$ cat src/rtl/phase_chain_loader_pkg.sv
// Shared constants and FSM encoding for the phase chain loader.
// Imported by the loader top and its tick divider.
package phase_chain_loader_pkg;

  localparam int PH_W      = 4;
  localparam int STAGE_LEN = 5;

  typedef enum logic [1:0] {
    ST_IDLE  = 2'd0,
    ST_SHIFT = 2'd1,
    ST_DONE  = 2'd2
  } state_t;

endpackage

$ cat src/rtl/phase_chain_loader_tick_gen.sv
// Shift-strobe divider: tick is high for one clk out of TICK_DIV.
// Ports: clk, rst_n, clr (restart period), run (count enable), tick.
module phase_chain_loader_tick_gen #(
  parameter int TICK_DIV = 4
) (
  input  logic clk,
  input  logic rst_n,
  input  logic clr,
  input  logic run,
  output logic tick
);

  localparam int CW = (TICK_DIV > 1) ? $clog2(TICK_DIV) : 1;
  localparam logic [CW-1:0] LAST = CW'(TICK_DIV - 1);

  logic [CW-1:0] cnt;
  logic [CW-1:0] nxt;

  assign nxt = (cnt == LAST) ? '0 : cnt + CW'(1);

  // tick is registered: it is loaded with the decode of the
  // counter value the next cycle will hold.
  always_ff @(posedge clk or negedge rst_n) begin
    if (!rst_n) begin
      cnt  <= '0;
      tick <= 1'b0;
    end else if (!run) begin
      cnt  <= '0;
      tick <= 1'b0;
    end else if (clr) begin
      cnt  <= '0;
      tick <= (LAST == '0);
    end else begin
      cnt  <= nxt;
      tick <= (nxt == LAST);
    end
  end

endmodule

$ cat src/rtl/phase_chain_loader.sv
// Serialises N initial phases into the state_in chain and reads back
// the old contents. Ports: clk, rst_n, start, phases, ser_ret ->
// full_tick, ser_state_in, busy, done, rb_phases.
module phase_chain_loader
  import phase_chain_loader_pkg::*;
#(
  parameter int N_NEURONS = 4,
  parameter int TICK_DIV  = 4
) (
  input  logic                      clk,
  input  logic                      rst_n,
  input  logic                      start,
  input  logic [PH_W*N_NEURONS-1:0] phases,
  input  logic                      ser_ret,
  output logic                      full_tick,
  output logic                      ser_state_in,
  output logic                      busy,
  output logic                      done,
  output logic [PH_W*N_NEURONS-1:0] rb_phases
);

  localparam int L  = STAGE_LEN * N_NEURONS;
  localparam int W  = PH_W * N_NEURONS;
  localparam int BW = (L > 1) ? $clog2(L) : 1;
  localparam int NW = (N_NEURONS > 1) ? $clog2(N_NEURONS) : 1;
  localparam int AW = $clog2(W);

  state_t        state;
  logic [W-1:0]  shadow;
  logic [W-1:0]  rb_buf;
  logic [W-1:0]  rb_next;
  logic [BW-1:0] bit_idx;
  logic [2:0]    pos;
  logic [2:0]    pos_n;
  logic [NW-1:0] nrn;
  logic [NW-1:0] nrn_n;
  logic [AW-1:0] idx_c;
  logic [AW-1:0] idx_n;
  logic          ser_next;
  logic          accept;
  logic          last;
  logic          finish;
  logic          run;
  int            tmp_c;
  int            tmp_n;

  assign accept = (state == ST_IDLE) && start;
  assign last   = (bit_idx == BW'(L - 1));
  assign finish = (state == ST_SHIFT) && full_tick && last;
  assign run    = accept || ((state == ST_SHIFT) && !finish);

  phase_chain_loader_tick_gen #(
    .TICK_DIV(TICK_DIV)
  ) u_tick (
    .clk  (clk),
    .rst_n(rst_n),
    .clr  (accept),
    .run  (run),
    .tick (full_tick)
  );

  // pos is the slot within a 5-bit neuron frame (0 = pad),
  // nrn the neuron being sent; slot p carries phase bit 4-p.
  always_comb begin
    pos_n    = (pos == 3'd4) ? 3'd0 : pos + 3'd1;
    nrn_n    = (pos == 3'd4) ? nrn - NW'(1) : nrn;
    tmp_c    = int'(nrn) * PH_W + PH_W - int'(pos);
    tmp_n    = int'(nrn_n) * PH_W + PH_W - int'(pos_n);
    idx_c    = (pos == 3'd0) ? '0 : tmp_c[AW-1:0];
    idx_n    = (pos_n == 3'd0) ? '0 : tmp_n[AW-1:0];
    ser_next = (pos_n != 3'd0) && shadow[idx_n];
    rb_next  = rb_buf;
    if (pos != 3'd0) begin
      rb_next[idx_c] = ser_ret;
    end
  end

  always_ff @(posedge clk or negedge rst_n) begin
    if (!rst_n) begin
      state        <= ST_IDLE;
      shadow       <= '0;
      rb_buf       <= '0;
      rb_phases    <= '0;
      bit_idx      <= '0;
      pos          <= '0;
      nrn          <= '0;
      ser_state_in <= 1'b0;
      busy         <= 1'b0;
      done         <= 1'b0;
    end else begin
      done <= 1'b0;
      unique case (state)
        ST_IDLE: begin
          if (start) begin
            state        <= ST_SHIFT;
            shadow       <= phases;
            busy         <= 1'b1;
            bit_idx      <= '0;
            pos          <= '0;
            nrn          <= NW'(N_NEURONS - 1);
            ser_state_in <= 1'b0;
          end
        end
        ST_SHIFT: begin
          if (full_tick) begin
            rb_buf <= rb_next;
            if (last) begin
              state        <= ST_DONE;
              busy         <= 1'b0;
              done         <= 1'b1;
              ser_state_in <= 1'b0;
              rb_phases    <= rb_next;
            end else begin
              bit_idx      <= bit_idx + BW'(1);
              pos          <= pos_n;
              nrn          <= nrn_n;
              ser_state_in <= ser_next;
            end
          end
        end
        ST_DONE: begin
          state   <= ST_IDLE;
          bit_idx <= '0;
          pos     <= '0;
          nrn     <= '0;
        end
        default: begin
          state <= ST_IDLE;
        end
      endcase
    end
  end

endmodule

$ cat config.mk
export PLATFORM = asap7
export DESIGN_NAME = phase_chain_loader
export DESIGN_NICKNAME = d
export VERILOG_FILES = /design/src/rtl/phase_chain_loader_pkg.sv /design/src/rtl/phase_chain_loader_tick_gen.sv /design/src/rtl/phase_chain_loader.sv
export SDC_FILE = /design/constraint.sdc
export NUM_CORES = 1
export LEC_CHECK = 0
export BUFFER_PORTS_ARGS = -buffer_cell BUFx3_ASAP7_75t_R
export CELL_PAD_IN_SITES_DETAIL_PLACEMENT = 0
export CELL_PAD_IN_SITES_GLOBAL_PLACEMENT = 2
export CORE_MARGIN = 3
export CORE_UTILIZATION = 42
export CORNER = TC
export CTS_BUF_LIST = BUFx4_ASAP7_75t_R BUFx8_ASAP7_75t_R
export DETAILED_ROUTE_END_ITERATION = 8
export GPL_TIMING_DRIVEN = 0
export PLACE_DENSITY = 0.88
export SLEW_MARGIN = 20
export SYNTH_ARGS = -nofsm -noshare
export SYNTH_HDL_FRONTEND = slang
export SYNTH_HIERARCHICAL = 1
export SYNTH_MINIMUM_KEEP_SIZE = 0
export SYNTH_SLANG_ARGS = --single-unit
export TNS_END_PERCENT = 30
$ cat constraint.sdc
# times in ps, capacitances in fF
create_clock -name clk -period 360 [get_ports clk]
set_input_delay 36 -clock clk [delete_from_list [all_inputs] [get_ports clk]]
set_output_delay 36 -clock clk [all_outputs]
set_load 10 [all_outputs]
==> Word level (Yosys, flattened, before mapping) <==
Index checks and enable logic that the tools add are counted.
{ "classes": {"eq_ne": 10, "muxes": 42, "order_cmp": 3, "addsub": 8, "n_reduce_logical": 22} }
{ "op_table": {"columns": ["operator", "count"], "rows": [
  ["2-bit 2-to-1 mux", 10],
  ["16-bit bitwise mux", 1],
  ["16-bit 2-to-1 mux", 1],
  ["5-bit 2-to-1 mux", 3],
  ["5-bit case mux with 3 select lines", 1],
  ["1-bit 2-to-1 mux", 13],
  ["3-bit 2-to-1 mux", 4],
  ["4-bit by 5-bit < comparator with 1-bit output, second input constant", 2],
  ["3-bit case mux with 3 select lines", 1],
  ["3-bit AND reduction", 3],
  ["3-bit nonzero test", 3],
  ["4-bit by 3-bit adder with 4-bit output, second input constant", 2],
  ["4-bit 2-to-1 mux", 2],
  ["4-bit AND reduction", 2],
  ["4-bit by 3-bit subtractor with 4-bit output", 2],
  ["2-bit equality test, second input constant", 3],
  ["1-bit logical AND", 6],
  ["3-bit zero test", 2],
  ["2-bit inequality test, second input constant", 3],
  ["2-bit case mux with 3 select lines", 1],
  ["5-bit by 1-bit adder with 5-bit output, second input constant", 1],
  ["5-bit equality test, second input constant", 1],
  ["1-bit binary-select mux with 4-bit select", 1],
  ["1-bit demux with 4-bit select", 1],
  ["14 further kinds", 16]
]} }
{ "totals": {"input_bits": 20, "reg_bits": 66, "output_inout_bits": 20, "wordCells": 97} }

==> Logic depth before layout (Yosys ltp) <==
Gate-level depths: netlist of the first run.
{ "logic_depth": {"ltp_word": 11, "mapped_depth": 9, "ltp_nobuf": 8} }

==> By module <==
Netlist of the first run, hierarchy kept.
{ "by_module_without_submodules": {"columns": ["mod", "instances", "seq_area_each_um2", "cells_each", "area_per_inst_um2"], "rows": [
  ["phase_chain_loader", 1, 23.882, 379, 53.232],
  ["phase_chain_loader_tick_gen", 1, 1.137, 11, 1.793]
]} }

==> Least setup slack after synthesis of the first run <==
No wires, ideal clock.
{ "synth_path": {"kind": "register to register", "startpoint": "reg u_tick.tick", "endpoint": "reg bit_idx[4]", "arrival_time_ps": 332.7, "synth_period_minus_slack_ps": 340.4, "required_ps": 352.3, "path_buffers": 1, "slack_ps": 19.6, "stages_incl_launch_ff": 9, "setup_time_ps": 7.7, "cell_sequence": "DFFASRHQNx1 -> INVx1 -> INVx1 -> OA211x2 -> BUFx6f -> AO21x2 -> OR5x1 -> XOR2x1 -> AND2x4"} }
{ "synth_via": {"elab_chain_len": 2} }
{ "synth_lines": {"columns": ["item", "line", "source"], "rows": [
  ["start, declared", "phase_chain_loader_tick_gen.sv:10", "output logic tick"],
  ["start signal, assigned", "phase_chain_loader_tick_gen.sv:32", "tick <= (LAST == '0);"],
  ["start signal, assigned", "phase_chain_loader_tick_gen.sv:35", "tick <= (nxt == LAST);"],
  ["2-bit by 1-bit inequality test with 1-bit output (no source line)", null, null],
  ["4-bit AND reduction (no source line)", null, null],
  ["end signal, assigned", "phase_chain_loader.sv:114", "bit_idx <= bit_idx + BW'(1);"],
  ["end, declared", "phase_chain_loader.sv:32", "logic [BW-1:0] bit_idx;"]
]} }
Every way passes these cells.
A chain may end at the register's enable or synchronous reset.

==> Worst setup path in the final report of the first run <==
{ "layout_path": {"startpoint": "reg pos[0]", "endpoint": "reg rb_phases[3]"} }
{ "layout_via": {"elab_chain_len": 8, "word_cells_on_any_way": 11, "cone_classes": "add/sub: 1; order compare: 2; mux: 5; reduce/logical: 3"} }
{ "layout_lines": {"columns": ["item", "line", "source"], "rows": [
  ["start, declared", "phase_chain_loader.sv:33", "logic [2:0] pos;"],
  ["start signal, assigned", "phase_chain_loader.sv:115", "pos <= pos_n;"],
  ["4-bit by 3-bit subtractor with 4-bit output or 3-bit zero test (tied branches)", "phase_chain_loader.sv:67, phase_chain_loader.sv:69", null],
  ["4-bit 2-to-1 mux", "phase_chain_loader.sv:69", "idx_c = (pos == 3'd0) ? '0 : tmp_c[AW-1:0];"],
  ["4-bit by 5-bit < comparator with 1-bit output (implied by the code) or 4-bit by 1-bit greater-or-equal comparator with 1-bit output (tied branches)", "phase_chain_loader.sv:74", "rb_next[idx_c] = ser_ret;"],
  ["1-bit logical AND (implied by the code)", "phase_chain_loader.sv:74", null],
  ["1-bit 2-to-1 mux (implied by the code)", "phase_chain_loader.sv:74", null],
  ["1-bit demux with 4-bit select", "phase_chain_loader.sv:74", null],
  ["16-bit bitwise mux", "phase_chain_loader.sv:74", null],
  ["16-bit 2-to-1 mux (*)", "phase_chain_loader.sv:73", "if (pos != 3'd0) begin"],
  ["end signal, assigned", "phase_chain_loader.sv:112", "rb_phases <= rb_next;"],
  ["end, declared", "phase_chain_loader.sv:19", "output logic [PH_W*N_NEURONS-1:0] rb_phases"]
]} }
Every way passes the cells marked *; elsewhere a longest branch is shown, timed or not.

==> run metrics, run 1 <==
P&R area growth vs syn 21.0%; yosys warns 33; # H-tree levels 3; final instance area roughly 67 um^2; CP Class reg2reg; fmax ~3.1 GHz; Setup crit end kind flop; sequential fraction of the synthesis area a little under half; Slew HR between 30% and 40%; FP Rows 41; Worst Hold Class in2async; Worst path slowest cell DFFASRHQNx1; R2R depth 8; R2R setup slack 41 ps; Worst-Margin Slew 213 ps; Synth Area per Inst approximately 0.14 um^2; Starting Density between 40% and 50%; Sum Neg Setup Slack 0 ps; core area approximately 130 um^2; wl on M2 slightly below 500 um; Max FO, Critical Path 10; PwrDens approximately 14000 nW/um^2; grt total ovfl 0; crit path to rb_phases[3]; Root Driver BUFx4; RSZ-0062 raised after global routing false; Routed WL per cell approximately 1.9 um; die footprint 304 um^2; Detail Route Antenna Nets 0; fin nets 540; Period minus WS final ~320 ps; WP data required a little over 400 ps; # IOs 40; failing checks hold timing; Post-DP Area 63.6 um^2; IO buf count 39; post-DP HPWL between 800 and 900 um; vias in the first global route about 3600; Setup crit start kind flop; CP Data Arrival Time ~360 ps; final hold vios 3; crit path cell chain BUFx6f, AO21x1, XNOR2x1, AO32x1, BUFx6f, AO21x1, OA211x2, AOI21x1; Starting DRT DRC Count a little under 100; Synth cell types 37; Clock Sinks 66; maximum vdd drop 2.93 mV; final clock skew around 4.4 ps; Remaining DRCs 0; total number of vias 3840; cell count after synthesis 390; Synth Cell Area approximately 55 um^2; DRT Wirelength around 1100 um; M4 routed WL between 80 and 90 um; largest net degree at the start of global routing between 60 and 70; Placer Congestion ~0.52; Leakage ~52 nW; Die H approximately 17 um; # diodes 0; Global Route Usage Sum between 4 and 5%; DR vias/cell between 6 and 7; first-pass GRT wire length around 1800 um; DR WL M3 between 500 and 600 um; Clock Latency Late Sink 63 ps; Crit path largest cell delay ~82 ps; Finish-stage setup viols 0; FF-to-FF End rb_phases[3]; drt first pass iters 4; max-slew violation count 0; Max Root-Sink Buffers 2; maxcap violations 0; layout cell share with drive strength beyond 1 approximately a third; CTS tree built; outcome finished with violations; register clock-pin slew on the reported worst setup and hold paths 21 ps; total CTS buffers 9; number of synthesized register bits 66; hold slack -1.61 ps; fin crit share 88.5%; reg-to-reg startpoint pos[0]; Die X approximately 17 um; Worst setup startpoint pos[0]
[stage by stage]
| stage | hold slack [ps] | utilization (%) | cells | total power (W) | setup WS, ps |
|---|---|---|---|---|---|
| 6_report | -1.61 | 52.8 | 607 | 0.000937 | 41.5 |
| 3_5_place_dp | 58.4 | 50.4 | 575 | 0.000783 | 43.9 |
| 4_1_cts | 4.48 | 52.8 | 607 | 0.000943 | 45.0 |
| 3_3_place_gp | 57.9 | 50.4 | 575 | 0.000778 | 44.8 |
| 2_1_floorplan | 14.8 | - | 454 | 0.000702 | 19.6 |
| 5_1_grt | 2.73 | 52.8 | 607 | 0.000974 | 32.8 |
[worst max-delay path, delay by kind of cell, from the launching register on]
kind	cells	cell delay, ps
AO/OA/AOI/OAI	5	133
XOR/XNOR	1	22
buffers and inverters	2	56
flip-flops	1	82
[power by group]
part / total (W) / internal [W] / switching (W) / leakage (nW)
combinational: 0.000467 / 0.000201 / 0.000266 / 38.5
clock: 0.000159 / 0.0000835 / 0.0000753 / 2.13
sequential: 0.000311 / 0.000266 / 0.0000447 / 11.5
[placed cells by master (no fill, tap or decap), types with 20 or more instances in the layout]
cell type / netlist / final
AO21x1: 43 / 43
BUFx2: 11 / 27
BUFx3: 7 / 46
DFFASRHQNx1: 66 / 66
INVx1: 38 / 38
NAND2x1: 24 / 24
NOR2x1: 35 / 35
OA211x2: 23 / 23
OA21x2: 20 / 20
OR3x1: 21 / 21
TIEHIx1: 2 / 66
[flip-flops by register name (all words and copies together), names as in the netlist]
name	count
bit_idx	5
busy	1
done	1
nrn	2
pos	3
rb_buf	16
rb_phases	16
ser_state_in	1
shadow	16
state	2
u_tick/cnt	2
u_tick/tick	1
[cell usage after synthesis, drive strengths merged]
library cell	n	area, um^2
AND2	14	1.34
AND3	19	1.68
AND4	3	0.321
AO21	44	3.86
AO221	10	1.46
AO32	3	0.350
AOI21	11	1.28
AOI211	1	0.175
AOI22	1	0.146
BUF	26	2.55
DFFASRHQN	66	25.0
INV	43	1.98
NAND2	25	2.25
NOR2	35	3.06
OA21	20	2.04
OA211	23	2.68
OAI21	4	0.467
OAI22	2	0.292
OR2	3	0.262
OR3	21	1.84
OR4	6	0.612
OR5	2	0.248
TIEHI	2	0.0875
XNOR2	4	0.671
XOR2	2	0.350
[layout make-up]
type | instances | area [um^2]
buffer | 26 | 2.55
clock buffer | 14 | 1.65
clock inverter | 2 | 0.117
fill | 721 | 59.6
inverter | 43 | 1.98
multi-input combinational | 253 | 25.4
sequential | 66 | 25.0
tap | 82 | 2.39
tie | 66 | 2.89
timing repair buffer | 55 | 4.58
[repair_timing]
action | in CTS | in global routing
setup buffers | 0 | 0
endpoints found under the hold margin | 16 | 0
setup endpoints to repair | 0 | 0
resized for setup | 0 | 0
hold buffers | 16 | 0
[worst min path at each step]
stage,endpoint,slack (ps),cells after the start
final,rb_phases[5],-2,1
after global routing,shadow[15],3,3
after CTS,shadow[14],4,3
after detailed placement,rb_phases[3],58,1
after global placement,rb_phases[0],58,1
after floorplan,bit_idx[0],15,0
[layer usage]
metal | part of all wire [%] | up-vias | track usage (%)
M2 | 43 | 2162 | 10.4
M3 | 46 | 128 | 8.53
M1 | - | 1526 | -
M7 | 0 | - | 0
M6 | 0 | 0 | 0
M4 | 7.5 | 24 | 1.75
M5 | 3.5 | 0 | 1.73
[kinds of logic (layout without fill, tap and decap cells)]
group                     after synthesis  in the layout  synth area share [%]
xor gates and xnor gates                6              6                  1.85
DFF                                    66             66                  45.5
buffers and inverters                  69            140                  8.24
and+or+nand+nor                       128            128                  21.1
AOI/OAI and AO/OA                     119            119                  23.2
other                                   2             66                 0.159
Power figures use the tool's default switching activity.
==> run 2, diff against run 1 <==
--- a/config.mk
+++ b/config.mk
@@ -8,17 +8,15 @@
 export BUFFER_PORTS_ARGS = -buffer_cell BUFx3_ASAP7_75t_R
 export CELL_PAD_IN_SITES_DETAIL_PLACEMENT = 0
 export CELL_PAD_IN_SITES_GLOBAL_PLACEMENT = 2
-export CORE_MARGIN = 3
+export CORE_MARGIN = 0.5
 export CORE_UTILIZATION = 42
 export CORNER = TC
 export CTS_BUF_LIST = BUFx4_ASAP7_75t_R BUFx8_ASAP7_75t_R
 export DETAILED_ROUTE_END_ITERATION = 8
 export GPL_TIMING_DRIVEN = 0
-export PLACE_DENSITY = 0.88
+export PLACE_DENSITY = 0.87
 export SLEW_MARGIN = 20
 export SYNTH_ARGS = -nofsm -noshare
 export SYNTH_HDL_FRONTEND = slang
-export SYNTH_HIERARCHICAL = 1
-export SYNTH_MINIMUM_KEEP_SIZE = 0
 export SYNTH_SLANG_ARGS = --single-unit
 export TNS_END_PERCENT = 30
==> run 2 against run 1 <==
Effect of this change:
- the flow now finishes without violations
- clock-buffer cell count decreased by 1
- critical path type unchanged
- combinational power increased by 36%
- cell area is 1.2% lower
- synthesized area fell by 1.2%
- highest routed layer unchanged
==> run metrics, run 2 <==
outcome finished clean; Worst setup startpoint pos[0]; Post-CTS Hold Buffers 16 (unchanged); layout cell share with drive strength beyond 1 30.2% (-2.0 points); Simple-Gate Fraction of Synth Area 20.6% (-0.52 points); R2R setup slack 69 ps (+28 ps); M4 routed WL 63 um (-26%); Setup Buffers After CTS 0 (unchanged); fin nets 519 (-3.9%); WP data required 404 ps (about the same); drt first pass iters 2 (-2); Clock Latency Late Sink 62 ps (about the same); vias in the first global route 3523 (-1.3%); final clock skew 3.55 ps (-0.799 ps); grt total ovfl 0 (unchanged); top post-synthesis cells by area DFFASRHQNx1, AO21x1, NOR2x1; DR WL M3 513 um (-1.7%); Synth Flop Type DFFASRHQNx1; post-DP HPWL 726 um (-12%); maxcap violations 0 (unchanged); Sum Neg Setup Slack 0 ps (unchanged); core area 125 um^2 (-0.95%); PwrDens 17800 nW/um^2 (+27%); area leader, netlist DFFASRHQNx1; FP Rows 41 (unchanged); Max Root-Sink Buffers 2 (unchanged); register clock-pin slew on the reported worst setup and hold paths 21 ps (about the same); DRT Wirelength 1020 um (-9.6%); Clock Sinks 66 (unchanged); DR vias/cell 6.46 (+2.2%); Routed WL per cell 1.75 um (-6.2%); CP Data Arrival Time 335 ps (-27 ps); sequential fraction of the synthesis area 46.0% (+0.55 points); CP Class reg2reg; Synth cell types 41 (+11%); fin crit share 80.7% (-7.8 points); reg-to-reg startpoint pos[0]; first-pass GRT wire length 1680 um (-6.4%); xor/xnor cell area share of the yosys netlist 1.85% (-0.0044 points); yosys warns 1 (-97%); fmax 3.44 GHz (+9.6%); number of synthesized register bits 66 (unchanged); Setup crit end kind flop; Synth Cell Area 54.4 um^2 (-1.2%); # IOs 40 (unchanged); P&R area growth vs syn 21.0% (about the same); R2R depth 5 (-3); wl on M2 418 um (-14%); largest net degree at the start of global routing 67 (unchanged); max-slew violation count 0 (unchanged); quantity of gates resized following cts 0 (unchanged); # H-tree levels 3 (unchanged); cell count after synthesis 369 (-5.4%); total CTS buffers 9 (unchanged); Max FO, Critical Path 8 (-2); CTS tree built; Commonest cells post-synth DFFASRHQNx1, AO21x1, NOR2x1, INVx1, AND3x1; Global Route Usage Sum 8.73% (+4.2 points); IO buf count 38 (-2.6%); Die X 12.4 um (-29%); Setup crit start kind flop; Worst path slowest cell DFFASRHQNx1; Worst Hold Class in2async; Largest regs rb_buf: 16 flops, rb_phases: 16 flops, shadow: 16 flops; crit path cell chain INVx1, OR4x1, OR3x1, OA211x2, AOI21x1; total number of vias 3782 (-1.5%); maximum vdd drop 6.81 mV (+130%); Placer Congestion 0.518 (-1.0%); crit path to rb_phases[0]; Period minus WS final 291 ps (-28.0 ps); Root Driver BUFx4; Crit path largest cell delay 79 ps (-3 ps); Finish-stage setup viols 0 (unchanged); FF-to-FF End rb_phases[0]; most frequent cells in the layout DFFASRHQNx1, TIEHIx1, AO21x1; Starting Density 43.5% (-0.11 points); fill count 679 (-5.8%); RSZ-0062 raised after global routing false; Starting DRT DRC Count 60 (-39%); hold slack 3.99 ps (+5.60 ps); Worst-Margin Slew 211 ps (-2.04 ps); Detail Route Antenna Nets 0 (unchanged); post-synthesis async set-or-reset flop share 100% (unchanged); die footprint 153 um^2 (-50%); most numerous cell in the Yosys netlist DFFASRHQNx1; final hold vios 0 (-3); # diodes 0 (unchanged); Synth Area per Inst 0.147 um^2 (+4.4%); post-synth top area share 46.0% (+0.55 points); uppermost layer routed M5; Leakage 50.1 nW (-3.9%); Remaining DRCs 0 (unchanged); adder-cell share of the synthesized area 0% (unchanged); fraction of the mapped netlist area in compound gates 24.0% (+0.79 points); Die H 12.4 um (-29%); largest family of logic cells by synthesized area compound AO/OA/AOI/OAI gates; Slew HR 34.0% (+0.64 points)
==> run 2: changes by cell type in the layout (fill, tap and decap cells not counted), moves of 5 or more <==
cell | previous run | this run
AOI21x1 | 11 | 21
AND4x1 | 2 | 7
AO221x1 | 10 | 1
OR3x1 | 21 | 13
INVx1 | 38 | 29
OA211x2 | 23 | 11
AOI22x1 | 1 | 7
NAND2x1 | 24 | 14
OA21x2 | 20 | 11
AO21x1 | 43 | 52
==> run 2: worst min-delay path by stage <==
stage                          to  slack, ps  cells after the start           from
detailed placement   rb_phases[6]         58                      1   rb_phases[6]
global route            shadow[5]          3                      3      phases[5]
finish                 bit_idx[1]          4                      1          rst_n
CTS                     shadow[5]          5                      3      phases[5]
global placement    rb_phases[15]         57                      1  rb_phases[15]
floorplan              bit_idx[0]         15                      0          rst_n
==> run 2: per-stage QoR <==
step	std cells	power [W]	setup WS (ps)	utilization (%)	area (um^2)
detailed placement	554	0.00102	67.4	50.4	62.9
global route	585	0.00122	60.9	52.6	65.8
floorplan	434	0.000928	66.4	-	57.2
finish	585	0.00117	69.5	52.6	65.8
CTS	585	0.00118	70.6	52.6	65.8
global placement	554	0.00102	68.5	50.4	62.9
==> run 2: routing by layer <==
layer / vias to the layer above / track usage, %
M2: 2112 / 20.8
M4: 36 / 1.90
M7: - / 0
M1: 1466 / -
M5: 0 / 3.12
M3: 168 / 17.2
M6: 0 / 0
==> run 2: kinds of logic (layout without fill, tap and decap cells) <==
family	Yosys count	count (layout)
buffers and inverters	57	126
and+or+nand+nor	120	120
other	1	66
xor gates and xnor gates	6	6
AOI/OAI and AO/OA	119	119
DFF	66	66
==> run 2: cell type report <==
cell class / instances / area [um^2] / share of cell area (%)
tie: 66 / 2.89 / 4.39
sequential: 66 / 25.0 / 38.0
tap: 82 / 2.39 / 3.64
timing repair buffer: 54 / 4.49 / 6.83
clock inverter: 2 / 0.131 / 0.200
inverter: 34 / 1.62 / 2.46
buffer: 23 / 2.46 / 3.75
clock buffer: 13 / 1.55 / 2.35
multi-input combinational: 245 / 25.2 / 38.4
==> run 2: critical path, delay by kind of cell (launching register included) <==
kind	cells	cell delay [ps]
and+or+nand+nor	2	99
AOI/OAI and AO/OA	2	50
DFF	1	79
buffers and inverters	1	42
==> run 2: power by group <==
| part | leakage (nW) | switching (W) | internal, W |
|---|---|---|---|
| registers | 11.5 | 0.0000658 | 0.000318 |
| logic | 36.6 | 0.000350 | 0.000284 |
| clock network | 2.04 | 0.0000740 | 0.0000791 |
| total | 50.1 | 0.000490 | 0.000682 |
